This design was run with a modified .lib file in place of the original IHP SG13G2 PDK's. Gate delays, capacitances and power were changed (see the excerpt below), so these are not the results of the original IHP SG13G2. The PDK's .lef, .gds and wire RC files are unchanged.

File: config.mk
export PLATFORM = ihp-sg13g2
export DESIGN_NAME = bsg_mem_nr1w_sync_init
export DESIGN_NICKNAME = d
export VERILOG_FILES = /design/src/rtl/bsg_mem_nr1w_sync_init.sv
export SDC_FILE = /design/constraint.sdc
export NUM_CORES = 1
export LEC_CHECK = 0
export BUFFER_PORTS_ARGS = -buffer_cell sg13g2_buf_2
export CORE_UTILIZATION = 40
export CTS_BUF_LIST = sg13g2_buf_2
export DETAILED_ROUTE_END_ITERATION = 12
export LIB_FILES = /design/modified/sg13g2_stdcell_typ_1p20V_25C.lib
export PLACE_DENSITY = 0.59
export SLEW_MARGIN = 20
export SYNTH_ARGS = -nofsm -noshare
export SYNTH_HDL_FRONTEND = slang
export SYNTH_SLANG_ARGS = --single-unit
File: constraint.sdc
create_clock -name clk_i -period 0.95 [get_ports clk_i]
set_input_delay 0.095 -clock clk_i [delete_from_list [all_inputs] [get_ports clk_i]]
set_output_delay 0.095 -clock clk_i [all_outputs]
set_load 0.01 [all_outputs]
File: src/rtl/bsg_mem_nr1w_sync_init.sv
// Multi-read-port, single-write-port synchronous RAM with a bit write mask, selectable
// read-during-write behaviour, registered read outputs and a zero-fill sweep after reset.
module bsg_mem_nr1w_sync_init #(
    // width_p and els_p must be set by every instantiation; the defaults only let the block elaborate standalone
    parameter int width_p           = 8,
    parameter int els_p             = 8,
    parameter int read_ports_p      = 2,
    parameter int rw_mode_p         = 0,
    parameter int latch_last_read_p = 1,
    parameter int init_on_reset_p   = 1,
    parameter int addr_width_lp     = (els_p == 1) ? 1 : $clog2(els_p)
) (
    input  logic                                   clk_i,
    input  logic                                   reset_n_i,
    output logic                                   ready_o,
    input  logic                                   w_v_i,
    input  logic [addr_width_lp-1:0]               w_addr_i,
    input  logic [width_p-1:0]                     w_mask_i,
    input  logic [width_p-1:0]                     w_data_i,
    input  logic [read_ports_p-1:0]                r_v_i,
    input  logic [read_ports_p*addr_width_lp-1:0]  r_addr_i,
    output logic [read_ports_p*width_p-1:0]        r_data_o
);

    typedef enum logic [1:0] {S_RESET, S_INIT, S_READY} state_e;

    localparam logic [addr_width_lp-1:0] last_addr_lp = addr_width_lp'(els_p - 1);

    state_e                   state_q, state_d;
    logic [addr_width_lp-1:0] cnt_q, cnt_d;
    logic [width_p-1:0]       mem_q [els_p];

    logic                     ready;
    logic                     sweep;
    logic [addr_width_lp-1:0] w_idx;
    logic                     w_fire;
    logic [width_p-1:0]       w_old, w_merged;

    always_ff @(posedge clk_i or negedge reset_n_i) begin
        if (!reset_n_i) begin
            state_q <= S_RESET;
            cnt_q   <= '0;
        end else begin
            state_q <= state_d;
            cnt_q   <= cnt_d;
        end
    end

    always_comb begin
        state_d = state_q;
        cnt_d   = cnt_q;
        case (state_q)
            S_RESET: state_d = (init_on_reset_p != 0) ? S_INIT : S_READY;
            S_INIT: begin
                // Counter stops on the last word rather than wrapping
                if (cnt_q == last_addr_lp) state_d = S_READY;
                else                       cnt_d   = cnt_q + 1'b1;
            end
            S_READY: state_d = S_READY;
            default: state_d = S_RESET;
        endcase
    end

    assign ready   = (state_q == S_READY);
    assign sweep   = (state_q == S_INIT);
    assign ready_o = ready;

    // Single-word memories ignore the address bus entirely
    assign w_idx    = (els_p == 1) ? '0 : w_addr_i;
    assign w_fire   = ready && w_v_i && (int'(w_idx) < els_p);
    assign w_old    = (int'(w_idx) < els_p) ? mem_q[w_idx] : '0;
    assign w_merged = (w_old & ~w_mask_i) | (w_data_i & w_mask_i);

    always_ff @(posedge clk_i) begin
        if (sweep)       mem_q[cnt_q] <= '0;
        else if (w_fire) mem_q[w_idx] <= w_merged;
    end

    for (genvar k = 0; k < read_ports_p; k++) begin : g_rd
        logic [addr_width_lp-1:0] ra;
        logic [width_p-1:0]       old_w, rd_w, rq_q, rq_d;

        assign ra = (els_p == 1) ? '0 : r_addr_i[k*addr_width_lp +: addr_width_lp];

        always_comb begin
            old_w = '0;
            if (int'(ra) < els_p) old_w = mem_q[ra];
            rd_w = old_w;
            if (rw_mode_p == 1 && w_fire && w_idx == ra)
                rd_w = (old_w & ~w_mask_i) | (w_data_i & w_mask_i);
            rq_d = rq_q;
            if (ready) begin
                if (r_v_i[k])                    rq_d = rd_w;
                else if (latch_last_read_p == 0) rq_d = '0;
            end
        end

        always_ff @(posedge clk_i or negedge reset_n_i) begin
            if (!reset_n_i) rq_q <= '0;
            else            rq_q <= rq_d;
        end

        assign r_data_o[k*width_p +: width_p] = rq_q;
    end

endmodule

File: ihp-sg13g2_excerpts/config.mk
# From ihp-sg13g2/config.mk (excerpt)
# The design's config.mk overrides what is set with ?=.
export DONT_USE_CELLS += \
sg13g2_lgcp_1 \
sg13g2_sighold \
sg13g2_slgcp_1 \
sg13g2_dfrbp_2
export IO_PLACER_V ?= Metal2
export IO_PLACER_H ?= Metal3
export CORE_MARGIN ?= 17.5
export PLACE_DENSITY ?= 0.65
export MIN_ROUTING_LAYER    ?= Metal2
export MAX_ROUTING_LAYER    ?= Metal5
File: ihp-sg13g2_excerpts/tech.lef
# From ihp-sg13g2/lef/sg13g2_tech.lef (excerpt)
LAYER Metal1
  TYPE ROUTING ;
  DIRECTION HORIZONTAL ;
  PITCH 0.42 ;
  WIDTH 0.16 ;
END Metal1
LAYER Metal2
  TYPE ROUTING ;
  DIRECTION VERTICAL ;
  PITCH 0.48 ;
  WIDTH 0.20 ;
END Metal2
LAYER Metal3
  TYPE ROUTING ;
  DIRECTION HORIZONTAL ;
  PITCH 0.42 ;
  WIDTH 0.20 ;
END Metal3
LAYER Metal4
  TYPE ROUTING ;
  DIRECTION VERTICAL ;
  PITCH 0.48 ;
  WIDTH 0.20 ;
END Metal4
LAYER Metal5
  TYPE ROUTING ;
  DIRECTION HORIZONTAL ;
  PITCH 0.42 ;
  WIDTH 0.20 ;
END Metal5
# From ihp-sg13g2/lef/sg13g2_stdcell.lef (excerpt)
SITE CoreSite
  CLASS CORE ;
  SIZE 0.48 BY 3.78 ;
END CoreSite
File: ihp-sg13g2_excerpts/setRC.tcl
# From ihp-sg13g2/setRC.tcl (excerpt)
# Resistance in kohm and capacitance in pF, per um of wire. Final timing uses extracted values instead.
set_layer_rc -layer Metal2 -resistance 2.53519E-03 -capacitance 1.69121E-04
set_layer_rc -layer Metal3 -resistance 1.54329E-03 -capacitance 1.82832E-04
set_layer_rc -layer Metal4 -resistance 6.31424E-04 -capacitance 1.66454E-04
set_layer_rc -layer Metal5 -resistance 6.84051E-04 -capacitance 8.57431E-05
set_wire_rc -signal -resistance 2.07259E-03 -capacitance 1.73072E-04
set_wire_rc -clock -resistance 2.48603E-03 -capacitance 1.44812E-04
File: ihp-sg13g2_excerpts/modified/cells.lib
/* modified .lib: these are not the original PDK's values */
/* An excerpt, not the whole library; the values are the modified ones that the flow read. It holds,
   for a selection of cell families, the type with the most instances after synthesis of run 1. Some
   cells of the worst setup path after layout of run 1 are included. Some of that path's arcs have
   their delay table, with only the index points near the path's slews and loads. Of an arc's
   conditions, only those that set its delay on the path are kept. Further tables are examples, with
   their first few index points only. Other cells, attributes and tables are omitted. */
/* /design/modified/sg13g2_stdcell_typ_1p20V_25C.lib (modified) */
library (sg13g2_stdcell_typ_1p20V_25C) {
  delay_model : table_lookup;
  capacitive_load_unit (1,pf);
  leakage_power_unit : "1pW";
  time_unit : "1ns";
  voltage_unit : "1V";
  nom_voltage : 1.2;
  power_lut_template (POWER_7x7ds1) {
    variable_1 : input_transition_time;
    variable_2 : total_output_net_capacitance;
  }
  lu_table_template (TIMING_DELAY_7x7ds1) {
    variable_1 : input_net_transition;
    variable_2 : total_output_net_capacitance;
  }
  power_lut_template (passive_POWER_7x1ds1) {
    variable_1 : input_transition_time;
  }
  cell (sg13g2_a21oi_1) {
    area : 9.072;
    cell_leakage_power : 114.477;
    pin (Y) {
      direction : "output";
      function : "!((A1*A2)+B1)";
      timing () {
        related_pin : "A1";
        timing_sense : negative_unate;
        timing_type : combinational;
        cell_rise (TIMING_DELAY_7x7ds1) {
          index_1 ("0.0186, 0.0966, 0.174");
          index_2 ("0.001, 0.0234");
          values ( \
            "0.0394046, 0.150111", \
            "0.0610242, 0.177376", \
            "0.0728587, 0.2003" \
          );
        }
      }
    }
    pin (A1) {
      direction : "input";
      capacitance : 0.00289336;
    }
    pin (A2) {
      direction : "input";
      capacitance : 0.00292751;
    }
    pin (B1) {
      direction : "input";
      capacitance : 0.00276316;
    }
  }
  cell (sg13g2_and2_1) {
    area : 9.072;
    cell_leakage_power : 130.73;
    pin (X) {
      direction : "output";
      function : "(A*B)";
      timing () {
        related_pin : "A";
        timing_sense : positive_unate;
        timing_type : combinational;
        cell_rise (TIMING_DELAY_7x7ds1) {
          index_1 ("0.0186, 0.0966");
          index_2 ("0.001, 0.0234");
          values ( \
            "0.0404415, 0.0824", \
            "0.0600772, 0.102629" \
          );
        }
      }
    }
    pin (A) {
      direction : "input";
      capacitance : 0.00211032;
    }
    pin (B) {
      direction : "input";
      capacitance : 0.00210498;
    }
  }
  cell (sg13g2_buf_1) {
    area : 7.2576;
    pin (X) {
      direction : "output";
      function : "A";
      timing () {
        related_pin : "A";
        timing_sense : positive_unate;
        timing_type : combinational;
        cell_rise (TIMING_DELAY_7x7ds1) {
          index_1 ("0.174, 0.3294, 0.6408");
          index_2 ("0.0234, 0.039");
          values ( \
            "0.112714, 0.141466", \
            "0.133785, 0.162483", \
            "0.164345, 0.192797" \
          );
        }
      }
    }
    pin (A) {
      direction : "input";
      capacitance : 0.00242183;
    }
  }
  cell (sg13g2_buf_2) {
    area : 9.072;
    pin (X) {
      direction : "output";
      function : "A";
      timing () {
        related_pin : "A";
        timing_sense : positive_unate;
        timing_type : combinational;
        cell_rise (TIMING_DELAY_7x7ds1) {
          index_1 ("0.0186, 0.0966, 0.174");
          index_2 ("0.0468, 0.078");
          values ( \
            "0.0832933, 0.112178", \
            "0.108717, 0.13757", \
            "0.125683, 0.154581" \
          );
        }
      }
    }
    pin (A) {
      direction : "input";
      capacitance : 0.00280261;
    }
  }
  cell (sg13g2_buf_4) {
    area : 14.5152;
    cell_leakage_power : 199.039;
    pin (X) {
      direction : "output";
      function : "A";
      internal_power () {
        related_pin : "A";
        rise_power (POWER_7x7ds1) {
          index_1 ("0.0186, 0.0966");
          index_2 ("0.001, 0.0936");
          values ( \
            "0.0166828, 0.0183298", \
            "0.0164384, 0.017587" \
          );
        }
      }
    }
    pin (A) {
      direction : "input";
      capacitance : 0.0039613;
    }
  }
  cell (sg13g2_dfrbpq_1) {
    area : 48.9888;
    cell_leakage_power : 290.994;
    pin (Q) {
      direction : "output";
      function : "IQ";
      timing () {
        related_pin : "CLK";
        timing_sense : non_unate;
        timing_type : rising_edge;
        cell_rise (TIMING_DELAY_7x7ds1) {
          index_1 ("0.0186, 0.0966, 0.174");
          index_2 ("0.001, 0.0234, 0.039");
          values ( \
            "0.101603, 0.144011, 0.172167", \
            "0.126024, 0.168806, 0.197037", \
            "0.142709, 0.185413, 0.213636" \
          );
        }
      }
    }
    pin (CLK) {
      direction : "input";
      capacitance : 0.00285277;
      internal_power () {
        rise_power (passive_POWER_7x1ds1) {
          index_1 ("0.0186, 0.0966");
          values ( \
            "0.0134771, 0.0130058" \
          );
        }
      }
    }
    pin (D) {
      direction : "input";
      capacitance : 0.00146221;
    }
    pin (RESET_B) {
      direction : "input";
      capacitance : 0.00523926;
    }
    ff (IQ,IQN) {
      clear : "RESET_B'";
      clocked_on : "CLK";
      next_state : "D";
    }
  }
  cell (sg13g2_inv_1) {
    area : 5.4432;
    cell_leakage_power : 64.2633;
    pin (Y) {
      direction : "output";
      function : "!(A)";
      timing () {
        related_pin : "A";
        timing_sense : negative_unate;
        timing_type : combinational;
        cell_rise (TIMING_DELAY_7x7ds1) {
          index_1 ("0.0186, 0.0966, 0.174");
          index_2 ("0.001, 0.0234, 0.039");
          values ( \
            "0.0123388, 0.0509381, 0.0768822", \
            "0.0239, 0.0764274, 0.103405", \
            "0.0296756, 0.096618, 0.126742" \
          );
        }
      }
    }
    pin (A) {
      direction : "input";
      capacitance : 0.00209324;
    }
  }
  cell (sg13g2_mux2_1) {
    area : 18.144;
    cell_leakage_power : 152.73;
    pin (X) {
      direction : "output";
      function : "(!S*A0)+(S*A1)";
      timing () {
        related_pin : "S";
        timing_sense : negative_unate;
        timing_type : combinational;
        when : "(A0 * !A1)";
        cell_fall (TIMING_DELAY_7x7ds1) {
          index_1 ("0.0186, 0.0966, 0.174");
          index_2 ("0.001, 0.0234");
          values ( \
            "0.0873224, 0.128951", \
            "0.108355, 0.149938", \
            "0.121758, 0.163266" \
          );
        }
      }
      internal_power () {
        related_pin : "S";
        rise_power (POWER_7x7ds1) {
          index_1 ("0.0186, 0.0966, 0.174");
          index_2 ("0.001, 0.0234");
          values ( \
            "0.00780602, 0.00813334", \
            "0.00772747, 0.00803819", \
            "0.00770064, 0.00795047" \
          );
        }
      }
    }
    pin (A0) {
      direction : "input";
      capacitance : 0.00291958;
    }
    pin (A1) {
      direction : "input";
      capacitance : 0.00302884;
    }
    pin (S) {
      direction : "input";
      capacitance : 0.00530283;
    }
  }
  cell (sg13g2_nand2_1) {
    area : 7.2576;
    cell_leakage_power : 41.4353;
    pin (Y) {
      direction : "output";
      function : "!(A*B)";
    }
    pin (A) {
      direction : "input";
      capacitance : 0.00268391;
    }
    pin (B) {
      direction : "input";
      capacitance : 0.00276965;
    }
  }
  cell (sg13g2_nand3b_1) {
    area : 12.7008;
    pin (Y) {
      direction : "output";
      function : "!(!A_N*B*C)";
      timing () {
        related_pin : "A_N";
        timing_sense : positive_unate;
        timing_type : combinational;
        cell_rise (TIMING_DELAY_7x7ds1) {
          index_1 ("0.0186, 0.0966");
          index_2 ("0.001, 0.0234");
          values ( \
            "0.048868, 0.106355", \
            "0.0786288, 0.136679" \
          );
        }
      }
    }
    pin (A_N) {
      direction : "input";
      capacitance : 0.00206698;
    }
    pin (B) {
      direction : "input";
      capacitance : 0.00276497;
    }
    pin (C) {
      direction : "input";
      capacitance : 0.00278055;
    }
  }
  cell (sg13g2_nor2_2) {
    area : 10.8864;
    pin (Y) {
      direction : "output";
      function : "!(A+B)";
      timing () {
        related_pin : "B";
        timing_sense : negative_unate;
        timing_type : combinational;
        cell_fall (TIMING_DELAY_7x7ds1) {
          index_1 ("0.0186, 0.0966");
          index_2 ("0.001, 0.0234");
          values ( \
            "0.0150154, 0.0361839", \
            "0.0293613, 0.0661578" \
          );
        }
      }
    }
    pin (A) {
      direction : "input";
      capacitance : 0.00400429;
    }
    pin (B) {
      direction : "input";
      capacitance : 0.00386698;
    }
  }
  cell (sg13g2_nor2b_1) {
    area : 9.072;
    cell_leakage_power : 71.6419;
    pin (Y) {
      direction : "output";
      function : "!(A+!B_N)";
    }
    pin (A) {
      direction : "input";
      capacitance : 0.0020172;
    }
    pin (B_N) {
      direction : "input";
      capacitance : 0.00156349;
    }
  }
  cell (sg13g2_o21ai_1) {
    area : 9.072;
    cell_leakage_power : 119.042;
    pin (Y) {
      direction : "output";
      function : "!((A1+A2)*B1)";
      timing () {
        related_pin : "A2";
        timing_sense : negative_unate;
        timing_type : combinational;
        cell_rise (TIMING_DELAY_7x7ds1) {
          index_1 ("0.0186, 0.0966, 0.174");
          index_2 ("0.0234, 0.039");
          values ( \
            "0.147128, 0.22014", \
            "0.171355, 0.244607", \
            "0.195021, 0.268571" \
          );
        }
      }
    }
    pin (A1) {
      direction : "input";
      capacitance : 0.00360756;
    }
    pin (A2) {
      direction : "input";
      capacitance : 0.00357444;
    }
    pin (B1) {
      direction : "input";
      capacitance : 0.0034343;
    }
  }
  cell (sg13g2_tiehi) {
    area : 7.2576;
    cell_leakage_power : 34.259;
    pin (L_HI) {
      direction : "output";
      function : "1";
    }
  }
}
Results with the modified .lib:
Word-level counts from Yosys, hierarchy flattened
Memories as Yosys holds them, arrays and structs flattened. A register that Yosys moved wholly into a read port is not among the register bits.
Index checks and enable logic that the tools add are counted.
Widths: inputs -> output; s select.
{"block": "totals", "register_bits": 5, "latch_bits": 0, "ram_bits": 64, "rom_bits": 0, "inputBits": 30, "output_inout_bits": 17, "elab_cells": 31, "n_memories": 1}
{"name": "mem_q", "words": 8, "word_bits": 8, "rd": 3, "rd_ports_with_merged_regs": 2, "write_ports": 1, "line_no": "31", "source": "logic [width_p-1:0] mem_q [els_p];"}
{"block": "classes", "add_sub_neg": 1, "multipliers": 0, "div_mod_pow": 0, "order_cmp": 0, "eq_ne": 4, "shifts": 0, "muxes": 10, "bitwise_logic": 5, "reduce_logical": 8}
{"cell": "$and 8x8->8", "count": 2}
{"cell": "$mux 8", "count": 1}
{"cell": "$not 8->8", "count": 1}
{"cell": "$or 8x8->8", "count": 1}
{"cell": "$reduce_or 8->1", "count": 1}
{"cell": "$mux 1", "count": 6}
{"cell": "$pmux 2 s3", "count": 1}
{"cell": "$reduce_and 2->1", "count": 3}
{"cell": "$add 3x1->3 const B", "count": 1}
{"cell": "$eq 3x3->1 const B", "count": 1}
{"cell": "$mux 3", "count": 1}
{"cell": "$eq 2x1->1 const B", "count": 1}
{"cell": "$eq 2x2->1 const B", "count": 1}
{"cell": "$logic_not 1->1", "count": 2}
{"cell": "$logic_not 2->1", "count": 1}
{"cell": "$mux 2", "count": 1}
{"cell": "$ne 2x1->1 const B", "count": 1}
{"cell": "$logic_and 1x1->1", "count": 1}
{"cell": "$not 1->1", "count": 1}

Longest topological paths before layout
Gate-level depths: netlist of run 1.
{"block": "depth", "word_depth": 7, "depth_mapped": 7, "depth_no_buf": 4}

Worst setup path before layout of run 1
Ideal clock, no wire load.
{"block": "synth_path", "path_kind": "reg-to-reg", "start": "register state_q[0]", "end": "memory mem_q[6][5]", "setup_ns": 0.076, "arrival_time_ns": 0.623, "slack_ns": 0.251, "stages_incl_launch_ff": 8, "period_less_slack_ns": 0.699, "path_cell_list": "dfrbpq_1 nand3b_1 buf_4 buf_4 mux2_1 o21ai_1 buf_4 mux2_1"}
{"block": "synth_between", "elab_chain_len": 7}
{"item": "from (decl)", "line_no": "29", "source": "state_e state_q, state_d;"}
{"item": "from (signal assigned)", "line_no": "44", "source": "state_q <= state_d;"}
{"item": "$eq 2x2->1", "line_no": "64", "source": "assign ready = (state_q == S_READY);"}
{"item": "$logic_and 1x1->1", "line_no": "70", "source": "assign w_fire = ready && w_v_i && (int'(w_idx) < els_p);"}
{"item": "$mux 1", "line_no": "76", "source": "else if (w_fire) mem_q[w_idx] <= w_merged;"}
{"item": "$mux 1", "line_no": "75", "source": "if (sweep) mem_q[cnt_q] <= '0;"}
{"item": "$mux 1 (implied by the code)", "line_no": "76"}
{"item": "$reduce_or 8->1 (no line)"}
{"item": "$mux 8 (no line), or another cell as far along"}
{"item": "to (decl)", "line_no": "31"}
Parallel ways exist; a longest one is shown, timed or not.

Worst setup path in the final report of run 1
{"block": "layout_path", "start": "register state_q[0]", "end": "memory mem_q[6][0]"}
The elaborated chain is that of the path after synthesis.

Cells and area after synthesis of run 1, for the excerpt's cell types
{"cell": "dfrbpq_1", "count": 85, "total_area_um2": 4164.0}
{"cell": "mux2_1", "count": 84, "total_area_um2": 1524.1}
{"cell": "nand2_1", "count": 29, "total_area_um2": 210.5}
{"cell": "nor2b_1", "count": 24, "total_area_um2": 217.7}
{"cell": "o21ai_1", "count": 22, "total_area_um2": 199.6}
{"cell": "buf_4", "count": 17, "total_area_um2": 246.8}
{"cell": "a21oi_1", "count": 17, "total_area_um2": 154.2}
{"cell": "buf_2", "count": 12, "total_area_um2": 108.9}
{"cell": "buf_1", "count": 10, "total_area_um2": 72.6}
{"cell": "inv_1", "count": 10, "total_area_um2": 54.4}
{"cell": "nand3b_1", "count": 2, "total_area_um2": 25.4}
{"cell": "and2_1", "count": 2, "total_area_um2": 18.1}
{"cell": "nor2_2", "count": 1, "total_area_um2": 10.9}
{"cell": "tiehi", "count": 1, "total_area_um2": 7.3}
{"cell": "types not in the excerpt (9)", "count": 73, "total_area_um2": 1968.6}
{"cell": "all cells", "count": 389, "total_area_um2": 8983.1}

Cell delays on the worst setup path of the routed design of run 1
With extracted wires. A load is pins plus wire; the timer also models wire resistance, so a delay can differ from the table's value at that load.
{"block": "layout_path_start", "path_kind": "reg-to-reg", "launch_clk_at_ns": 0.2237}
{"cell": "dfrbpq_1", "arc": "CLK->Q", "edge_in_out": "rise->rise", "wire_delay_in_ns": 0.0000, "in_slew_ns": 0.0458, "fanout": 6, "load_cap_pF": 0.0217, "cell_delay_ns": 0.1492}
{"cell": "nand3b_1", "arc": "A_N->Y", "edge_in_out": "rise->rise", "wire_delay_in_ns": 0.0004, "in_slew_ns": 0.0620, "fanout": 1, "load_cap_pF": 0.0037, "cell_delay_ns": 0.0723}
{"cell": "buf_2", "arc": "A->X", "edge_in_out": "rise->rise", "wire_delay_in_ns": 0.0000, "in_slew_ns": 0.0362, "fanout": 8, "load_cap_pF": 0.0582, "cell_delay_ns": 0.0986}
{"cell": "nor2_2", "arc": "B->Y", "edge_in_out": "rise->fall", "wire_delay_in_ns": 0.0011, "in_slew_ns": 0.0825, "fanout": 4, "load_cap_pF": 0.0193, "cell_delay_ns": 0.0544}
{"cell": "o21ai_1", "arc": "A2->Y", "edge_in_out": "fall->rise", "wire_delay_in_ns": 0.0001, "in_slew_ns": 0.0446, "fanout": 4, "load_cap_pF": 0.0284, "cell_delay_ns": 0.1785}
{"cell": "buf_1", "arc": "A->X", "edge_in_out": "rise->rise", "wire_delay_in_ns": 0.0002, "in_slew_ns": 0.2062, "fanout": 3, "load_cap_pF": 0.0315, "cell_delay_ns": 0.1315}
{"cell": "mux2_1", "arc": "S->X", "edge_in_out": "rise->fall", "wire_delay_in_ns": 0.0008, "in_slew_ns": 0.0890, "fanout": 1, "load_cap_pF": 0.0041, "cell_delay_ns": 0.1120}
{"block": "layout_path_end", "arrival_time_ns": 1.0228, "required_time_ns": 1.0998, "slack_ns": 0.0770}

Results with the modified .lib:
==> impl_metrics.json, run 1 <==
{
  "status": "finished with violations",
  "violations": "max-fanout violations",
  "drive_gt1_frac": 0.179,
  "die_w_um": 185,
  "ff2ff_setup_slack_ns": 0.08,
  "cts_sinks": 85,
  "ir_worst_vdd_mv": 6.37,
  "clkSlewWorstSetupHoldPaths_ns": 0.05,
  "post-synth-top-count-cell": "dfrbpq_1",
  "fin_crit_sh": 0.919,
  "hold_slack_ns": 0.0539,
  "end_kind": "flip-flop",
  "critPathLaunch": "state_q[0]$_DFFE_PN0P_",
  "crit_fanout": 8,
  "maxCapViolations": 0,
  "synth_area_leaders": "dfrbpq_1, mux4_1, mux2_1",
  "rsz0062_at_grt": "no",
  "gp_congestion": 0.478,
  "cp.arrival_ns": 1.02,
  "final_util": 0.460,
  "grt_remaining_overflow": 0,
  "start_kind": "flip-flop",
  "die_y_um": 185,
  "clkLatencyLatePin_ns": 0.23,
  "netlist_area_mm2": 0.00898,
  "cts_setup_buffers": 0,
  "syn_avg_cell_area_um2": 23.1,
  "synth_largest_area_cell": "dfrbpq_1",
  "hold_violations": 0,
  "num_rows": 39,
  "antenna_found_initial": 0,
  "cts_buffer_depth": 2,
  "r2r-start": "state_q[0]$_DFFE_PN0P_",
  "crit_type": "reg -> reg",
  "grt_max_degree": 17,
  "grt_pass1_vias": 3737,
  "core_mm2": 0.0220,
  "synthCells": 389,
  "cts_buffers": 17,
  "fin_skew_ns": 0.00861,
  "period_needed_ns": 0.873,
  "htreeDepth": 4,
  "synth.top_cell.area_share": 0.464,
  "ys_seq_area_frac": 0.464,
  "start_util": 0.408,
  "setup_tns_ns": 0,
  "pre_cts_ws_ns": 0.0733,
  "synth_common_cells": "dfrbpq_1, mux2_1, mux4_1",
  "tap_cells": 0,
  "ys_ff_latch": 85,
  "die_area_mm2": 0.0342,
  "drt_iter0_drc": 163,
  "crit_required_ns": 1.10,
  "r2r_end": "mem_q[6][0]$_DFFE_PP_",
  "ant_nets": 0,
  "clock.fmax_mhz": 1150,
  "first_pass_iters": 4,
  "numPortBuffers": 46,
  "vias_per_cell": 6.16,
  "relSlewSlack": 0.918,
  "vias": 3343,
  "wl_per_cell_um": 31.9,
  "groute.usage.overall": 0.0708,
  "synthFlopType": "dfrbpq_1",
  "yosys_warnings": 1,
  "routed_wl_um": 17300,
  "regArea_mm2": 0.00416,
  "drv_fanout": 1,
  "min_path_type": "in -> reg",
  "synth_cell_types": 23,
  "clock-root-buffer": "buf_2",
  "fin_nets": 564,
  "setup_ws_ns": 0.0770,
  "crit_end": "mem_q[6][0]$_DFFE_PP_",
  "p_per_area_mw_per_mm2": 954,
  "pin_count": 47,
  "cts_tree": "done",
  "drc": 0,
  "p_leak_uw": 0.473,
  "drv_slew": 0,
  "antenna_cells": 0,
  "tightest_slew_ns": 0.206,
  "setup_violations": 0,
  "grt_first_pass_wirelength_um": 26300,
  "multi_input_area_mm2": 0.00423,
  "rr_worst_depth": 6,
  "dp_hpwl_um": 13300,
  "n_fill_cell": 1264,
  "syn_to_final_growth_pct": 12.7
}
cell type report:
class	count	area share
multi-input cells	250	0.418
clock buffers	28	0.0251
flip-flops and latches	85	0.411
repair buffers	106	0.0939
tie cells	64	0.0459
inverters	10	0.00538
worst min path at each step:
stage / cells past startpoint / endpoint / startpoint
after floorplan: 0 / cnt_q[0]$_DFFE_PN0P_ / reset_n_i
after detailed placement: 2 / g_rd[0].rq_q[5]$_DFFE_PN0P_ / g_rd[0].rq_q[5]$_DFFE_PN0P_
after CTS: 1 / g_rd[0].rq_q[1]$_DFFE_PN0P_ / reset_n_i
after global placement: 2 / g_rd[1].rq_q[3]$_DFFE_PN0P_ / g_rd[1].rq_q[3]$_DFFE_PN0P_
after global routing: 4 / g_rd[0].rq_q[6]$_DFFE_PN0P_ / r_addr_i[1]
final: 4 / g_rd[0].rq_q[6]$_DFFE_PN0P_ / r_addr_i[1]
repair_timing:
action                     CTS  global route
setup endpoints to repair    0             0
hold buffers                 1             2
resized for setup            0             0
hold endpoints to repair     1             8
per-stage QoR:
| stage | power (uW) | area (um2) | cells |
|---|---|---|---|
| floorplan | 7940 | 9440 | 452 |
| global placement | 8330 | 9820 | 512 |
| detailed placement | 8360 | 9820 | 512 |
| CTS | 9720 | 10100 | 541 |
| global route | 10000 | 10100 | 543 |
| finish | 9660 | 10100 | 543 |
placed cells by master, fill, tap and decap left out, drive strengths merged:
cell         count
buf            131
dfrbpq          85
mux2            84
tiehi           64
mux4            40
nand2           31
nor2b           24
o21ai           22
a21oi           17
a221oi          16
inv             10
nor2             5
nand2b           3
dlygate4sd3      3
nand3b           2
and2             2
nand4            2
nor3             1
nand3            1
worst max-delay path, cell delays in order, from the launching register on:
cell and delay, ns:
dfrbpq_1 0.15, nand3b_1 0.07, buf_2 0.10, nor2_2 0.05, o21ai_1 0.18, buf_1 0.13
mux2_1 0.11
registers in the layout, summed over array words and instances, names as in the netlist:
name,count
mem_q,64
g_rd.rq_q,16
cnt_q,3
state_q,2
logic make-up after synthesis:
family                 synth area share
muxes                             0.339
DFF                               0.464
and+or+nand+nor                  0.0669
AOI/OAI and AO/OA                0.0652
buffers and inverters            0.0642
other                          0.000808
power by group:
group / total, uW / switching, uW / internal (uW)
Clock: 1370 / 843 / 531
Sequential: 7030 / 315 / 6720
Combinational: 1250 / 518 / 734
Total: 9660 / 1680 / 7980
routing by layer:
layer / share of wire / wire (um) / vias up / track usage
Metal5: 0 / 0 / - / 0
Metal1: - / - / 1777 / -
Metal4: 0.011 / 186 / 0 / 0.000395
Metal2: 0.50 / 8750 / 1534 / 0.166
Metal3: 0.48 / 8400 / 32 / 0.121
Note: power is estimated with default switching activity, not from simulation.
==> run 2, diff against run 1 <==
--- a/config.mk
+++ b/config.mk
@@ -10,7 +10,7 @@
 export CTS_BUF_LIST = sg13g2_buf_2
 export DETAILED_ROUTE_END_ITERATION = 12
 export LIB_FILES = /design/modified/sg13g2_stdcell_typ_1p20V_25C.lib
-export PLACE_DENSITY = 0.59
+export PLACE_DENSITY = 0.61
 export SLEW_MARGIN = 20
 export SYNTH_ARGS = -nofsm -noshare
 export SYNTH_HDL_FRONTEND = slang
==> constraint.sdc (replaced) <==
create_clock -name clk_i -period 0.8 [get_ports clk_i]
set_input_delay 0.08 -clock clk_i [delete_from_list [all_inputs] [get_ports clk_i]]
set_output_delay 0.08 -clock clk_i [all_outputs]
set_load 0.01 [all_outputs]
Results with the modified .lib:
==> impl_metrics.json, run 2 (same netlist as run 1, synthesis figures left out) <==
{
  "violations": "max-fanout violations",
  "antenna_found_initial": 0,
  "cts_tree": "done",
  "drv_fanout": 1,
  "largest_register_ffs": 64,
  "dp_hpwl_um": 13500,
  "grt_remaining_overflow": 0,
  "routed_wl_um": 18000,
  "core_mm2": 0.0220,
  "grt_pass1_vias": 3747,
  "num_rows": 39,
  "rr_worst_depth": 7,
  "min_delay_path_depth": 4,
  "cts_buffers": 17,
  "ant_nets": 0,
  "tightest_slew_ns": 0.151,
  "p_per_area_mw_per_mm2": 1110,
  "antenna_cells": 0,
  "crit_fanout": 8,
  "crit_required_ns": 0.96,
  "crit_type": "reg -> reg",
  "die_y_um": 185,
  "end_kind": "flip-flop",
  "largest-register": "mem_q",
  "grt_max_degree": 17,
  "cp.arrival_ns": 0.91,
  "vias": 3392,
  "p_int_uw": 9520,
  "start_kind": "flip-flop",
  "hold_violations": 0,
  "cts_sinks": 85,
  "ff2ff_setup_slack_ns": 0.04,
  "syn_to_final_growth_pct": 15.8,
  "p_switching_uw": 2000,
  "hold_slack_ns": 0.0665,
  "fin_nets": 570,
  "power_frac_clock": 0.142,
  "ir_worst_vdd_mv": 7.97,
  "drt_iter0_drc": 189,
  "vias_per_cell": 6.18,
  "clkSlewWorstSetupHoldPaths_ns": 0.05,
  "start_util": 0.408,
  "r2r_end": "mem_q[3][5]$_DFFE_PP_",
  "clock.fmax_mhz": 1320,
  "p_sw_frac": 0.173,
  "cts_buffer_depth": 2,
  "drc": 0,
  "htreeDepth": 4,
  "maxCapViolations": 0,
  "final_cells": 549,
  "tap_cells": 0,
  "fin_crit_sh": 0.948,
  "grt_first_pass_wirelength_um": 27200,
  "final_common_cell": "buf_2",
  "setup_violations": 0,
  "finalPower_uw": 11500,
  "relSlewSlack": 0.940,
  "seqPwrFrac": 0.724,
  "min_path_type": "in -> reg",
  "biggestRegsByFlops": "mem_q x64, g_rd.rq_q x16, cnt_q x3",
  "status": "finished with violations",
  "clock-root-buffer": "buf_2",
  "hold_path_end": "g_rd[1].rq_q[4]$_DFFE_PN0P_",
  "mostFrequentLayoutCells": "buf_2, mux2_1, dfrbpq_1",
  "fin_skew_ns": 0.00709,
  "numPortBuffers": 46,
  "dp_cells": 516,
  "period_needed_ns": 0.758,
  "drv_slew": 0,
  "die_w_um": 185,
  "die_area_mm2": 0.0342,
  "r2r-start": "state_q[1]$_DFFE_PN0P_",
  "hold_path_startpoint": "r_addr_i[4]",
  "drive_gt1_frac": 0.217,
  "pwr-share-comb": 0.134,
  "gp_congestion": 0.483,
  "p_leak_uw": 0.463,
  "clkLatencyLatePin_ns": 0.23,
  "groute.usage.overall": 0.0732,
  "first_pass_iters": 4,
  "pin_count": 47,
  "wl_per_cell_um": 32.7
}
## run 2: area by class of cell
type	instances	area [um2]
fillers	1275	11600
multi-input cells	250	4250
flip-flops and latches	85	4170
repair buffers	112	1210
tie cells	64	464
clock buffers	28	254
inverters	10	54.4
## run 2: per-layer routing
metal,global-route usage,vias up,wire length (um)
Metal5,0,-,3
Metal1,-,1794,-
Metal3,0.125,28,8620
Metal2,0.172,1568,9210
Metal4,0.000263,2,126
## run 2: power by group through the flow
stage | clock network, uW | registers (uW) | logic [uW]
global route | 1850 | 8400 | 1680
floorplan | 0 | 8340 | 1090
detailed placement | 0 | 8440 | 1520
global placement | 0 | 8420 | 1510
CTS | 1690 | 8340 | 1540
finish | 1640 | 8340 | 1540
## run 2: worst max-delay path by stage
stage / start / end / slack [ns] / cells past startpoint
after floorplan: state_q[0]$_DFFE_PN0P_ / mem_q[6][5]$_DFFE_PP_ / 0.10 / 7
after global placement: w_addr_i[2] / mem_q[1][0]$_DFFE_PP_ / 0.02 / 7
after global routing: state_q[1]$_DFFE_PN0P_ / mem_q[3][4]$_DFFE_PP_ / -0.0003 / 7
final: state_q[1]$_DFFE_PN0P_ / mem_q[3][5]$_DFFE_PP_ / 0.04 / 7
after CTS: state_q[1]$_DFFE_PN0P_ / mem_q[2][0]$_DFFE_PP_ / 0.008 / 7
after detailed placement: w_addr_i[2] / mem_q[2][0]$_DFFE_PP_ / 0.01 / 7
## run 2: timing repair
item	in CTS	in global routing
setup endpoints to repair	0	65
setup buffers	0	2
hold buffers	3	0
gates resized for setup	0	8
endpoints found under the hold margin	9	0
## run 2: worst max-delay path, cell delays in order (launching register included)
cell      delay (ns)
dfrbpq_2        0.14
nand3b_1        0.08
buf_4           0.07
buf_2           0.06
mux2_1          0.09
nand2_1         0.05
buf_4           0.10
mux2_1          0.10
## run 2: through the flow
step	setup slack, ns	TNS (ns)	utilization	instance area, um2
4_1_cts	0.00811	0	0.470	10400
6_report	0.0417	0	0.473	10400
3_5_place_dp	0.0108	0	0.457	10100
3_3_place_gp	0.0204	0	0.457	10100
5_1_grt	-0.000335	-0.000335	0.473	10400
2_1_floorplan	0.101	0	-	9440
==> run 3, diff against run 2 <==
--- a/config.mk
+++ b/config.mk
@@ -6,11 +6,12 @@
 export NUM_CORES = 1
 export LEC_CHECK = 0
 export BUFFER_PORTS_ARGS = -buffer_cell sg13g2_buf_2
-export CORE_UTILIZATION = 40
+export CORE_UTILIZATION = 50
 export CTS_BUF_LIST = sg13g2_buf_2
 export DETAILED_ROUTE_END_ITERATION = 12
 export LIB_FILES = /design/modified/sg13g2_stdcell_typ_1p20V_25C.lib
-export PLACE_DENSITY = 0.61
+export PLACE_DENSITY = 0.74
+export RECOVER_POWER = 50
 export SLEW_MARGIN = 20
 export SYNTH_ARGS = -nofsm -noshare
 export SYNTH_HDL_FRONTEND = slang
Results with the modified .lib:
==> impl_metrics.json, run 3 (same netlist as run 1, synthesis figures left out) <==
{
  "wl_per_cell_um": 31.8,
  "end_kind": "flip-flop",
  "largest_register_ffs": 64,
  "cts_buffers": 17,
  "clock.fmax_mhz": 1270,
  "wl_metal4_um": 652,
  "die_w_um": 169,
  "rsz0062_at_grt": "yes",
  "final_common_cell": "dfrbpq_1",
  "rr_worst_depth": 7,
  "pin_count": 47,
  "clkLatencyLatePin_ns": 0.22,
  "hold_path_startpoint": "r_v_i[1]",
  "first_pass_iters": 4,
  "numPortBuffers": 46,
  "num_rows": 35,
  "tightest_slew_ns": 0.163,
  "mostFrequentLayoutCells": "dfrbpq_1, mux2_1, buf_2",
  "seqPwrFrac": 0.726,
  "fin_crit_sh": 0.984,
  "worstPathCellList": "nand3b_1 -> buf_8 -> buf_1 -> mux2_1 -> o21ai_1 -> buf_2 -> mux2_1",
  "grt_first_pass_wirelength_um": 27000,
  "violations": "max-fanout violations",
  "drv_fanout": 1,
  "crit_required_ns": 0.93,
  "start_util": 0.509,
  "drt-metal2-wl_um": 9060,
  "cts_sinks": 85,
  "p_per_area_mw_per_mm2": 1110,
  "r2r_end": "mem_q[0][3]$_DFFE_PP_",
  "vias_per_cell": 6.35,
  "grt_max_degree": 17,
  "groute.usage.overall": 0.0855,
  "clock-root-buffer": "buf_2",
  "grt_pass1_vias": 3747,
  "fin_nets": 573,
  "hold_violations": 0,
  "drt_iter0_drc": 191,
  "status": "finished with violations",
  "hold_path_end": "g_rd[1].rq_q[1]$_DFFE_PN0P_",
  "drive_gt1_frac": 0.178,
  "core_mm2": 0.0177,
  "cts_buffer_depth": 2,
  "crit_type": "reg -> reg",
  "p_sw_frac": 0.176,
  "fin_skew_ns": 0.0114,
  "die_area_mm2": 0.0286,
  "drv_slew": 0,
  "vias": 3503,
  "cts_tree": "done",
  "largest-register": "mem_q",
  "relSlewSlack": 0.935,
  "setup_violations": 0,
  "maxCapViolations": 0,
  "p_switching_uw": 2030,
  "drc": 0,
  "min_path_type": "in -> reg",
  "ff2ff_setup_slack_ns": 0.01,
  "finalPower_uw": 11500,
  "htreeDepth": 4,
  "r2r-start": "state_q[0]$_DFFE_PN0P_",
  "start_kind": "flip-flop",
  "dp_hpwl_um": 13400,
  "p_int_uw": 9500,
  "final_util": 0.588,
  "wl_metal3_um": 7830,
  "ant_nets": 0,
  "min_delay_path_depth": 3,
  "routed_wl_um": 17500,
  "crit_fanout": 7,
  "p_leak_uw": 0.308,
  "cp.arrival_ns": 0.92,
  "ir_worst_vdd_mv": 11.7,
  "biggestRegsByFlops": "mem_q x64, g_rd.rq_q x16, cnt_q x3",
  "slowest_delay_ns": 0.13,
  "clkSlewWorstSetupHoldPaths_ns": 0.05,
  "die_y_um": 169,
  "grt_remaining_overflow": 0,
  "crit_slowest_cell": "nand3b_1",
  "period_needed_ns": 0.787,
  "crit_top_cell": "mux2_1",
  "gp_congestion": 0.505,
  "antenna_cells": 0,
  "tap_cells": 0,
  "antenna_found_initial": 0,
  "pwr-share-comb": 0.132,
  "syn_to_final_growth_pct": 15.6,
  "power_frac_clock": 0.143
}
==> run 3: changes by cell type in the layout (fill, tap and decap cells not counted), sizes merged <==
cell and change:
buf +4, dlygate4sd3 -1
==> run 3: how the worst max path moves through the flow <==
stage / from / to / slack, ns / cells after the start
2_1_floorplan: state_q[0]$_DFFE_PN0P_ / mem_q[6][5]$_DFFE_PP_ / 0.10 / 7
3_3_place_gp: state_q[0]$_DFFE_PN0P_ / mem_q[5][7]$_DFFE_PP_ / 0.02 / 6
3_5_place_dp: w_addr_i[2] / mem_q[0][2]$_DFFE_PP_ / 0.001 / 7
4_1_cts: state_q[0]$_DFFE_PN0P_ / mem_q[5][1]$_DFFE_PP_ / 0.006 / 6
5_1_grt: state_q[0]$_DFFE_PN0P_ / mem_q[7][3]$_DFFE_PP_ / -0.04 / 7
6_report: state_q[0]$_DFFE_PN0P_ / mem_q[0][3]$_DFFE_PP_ / 0.01 / 7
==> run 3: power by group through the flow <==
stage / combinational, uW / clock (uW) / sequential (uW)
after floorplan: 1090 / 0 / 8340
after global placement: 1490 / 0 / 8420
after detailed placement: 1520 / 0 / 8450
after CTS: 1530 / 1680 / 8360
after global routing: 1660 / 1840 / 8410
final: 1520 / 1640 / 8360
==> run 3: metrics by stage <==
step                      std cells  hold slack (ns)  instance area, um2  TNS (ns)  setup slack (ns)
final                           552           0.0266               10400         0            0.0132
after global routing            552          0.00466               10400    -0.746           -0.0395
after CTS                       549           0.0110               10300         0           0.00641
after detailed placement        519            0.183               10000         0           0.00132
after global placement          519            0.182               10000         0            0.0221
after floorplan                 452            0.143                9440         0             0.101
==> run 3: layout make-up <==
type	count	area (um2)
Timing Repair Buffer	115	1190
Multi-Input combinational cell	250	4250
Clock buffer	28	254
Fill cell	904	7270
Tie cell	64	464
Sequential cell	85	4160
Inverter	10	54.4
==> run 3: what timing repair did <==
action	in CTS	in global routing
gates resized for setup	0	13
endpoints found under the setup margin	0	66
hold buffers	2	0
hold endpoints to repair	4	0
setup buffers	0	3
==> run 3: worst max-delay path: cells and delay by family, from the launching register on <==
family	cells	cell delay (ns)
AOI/OAI and AO/OA	1	0.06
and+or+nand+nor	1	0.13
buffers and inverters	3	0.22
muxes	2	0.19
DFF	1	0.12
==> run 3: per-layer routing <==
metal / part of all wire / GRT usage
Metal2: 0.52 / 0.209
Metal3: 0.45 / 0.134
Metal4: 0.037 / 0.00785
Metal5: 0 / 0
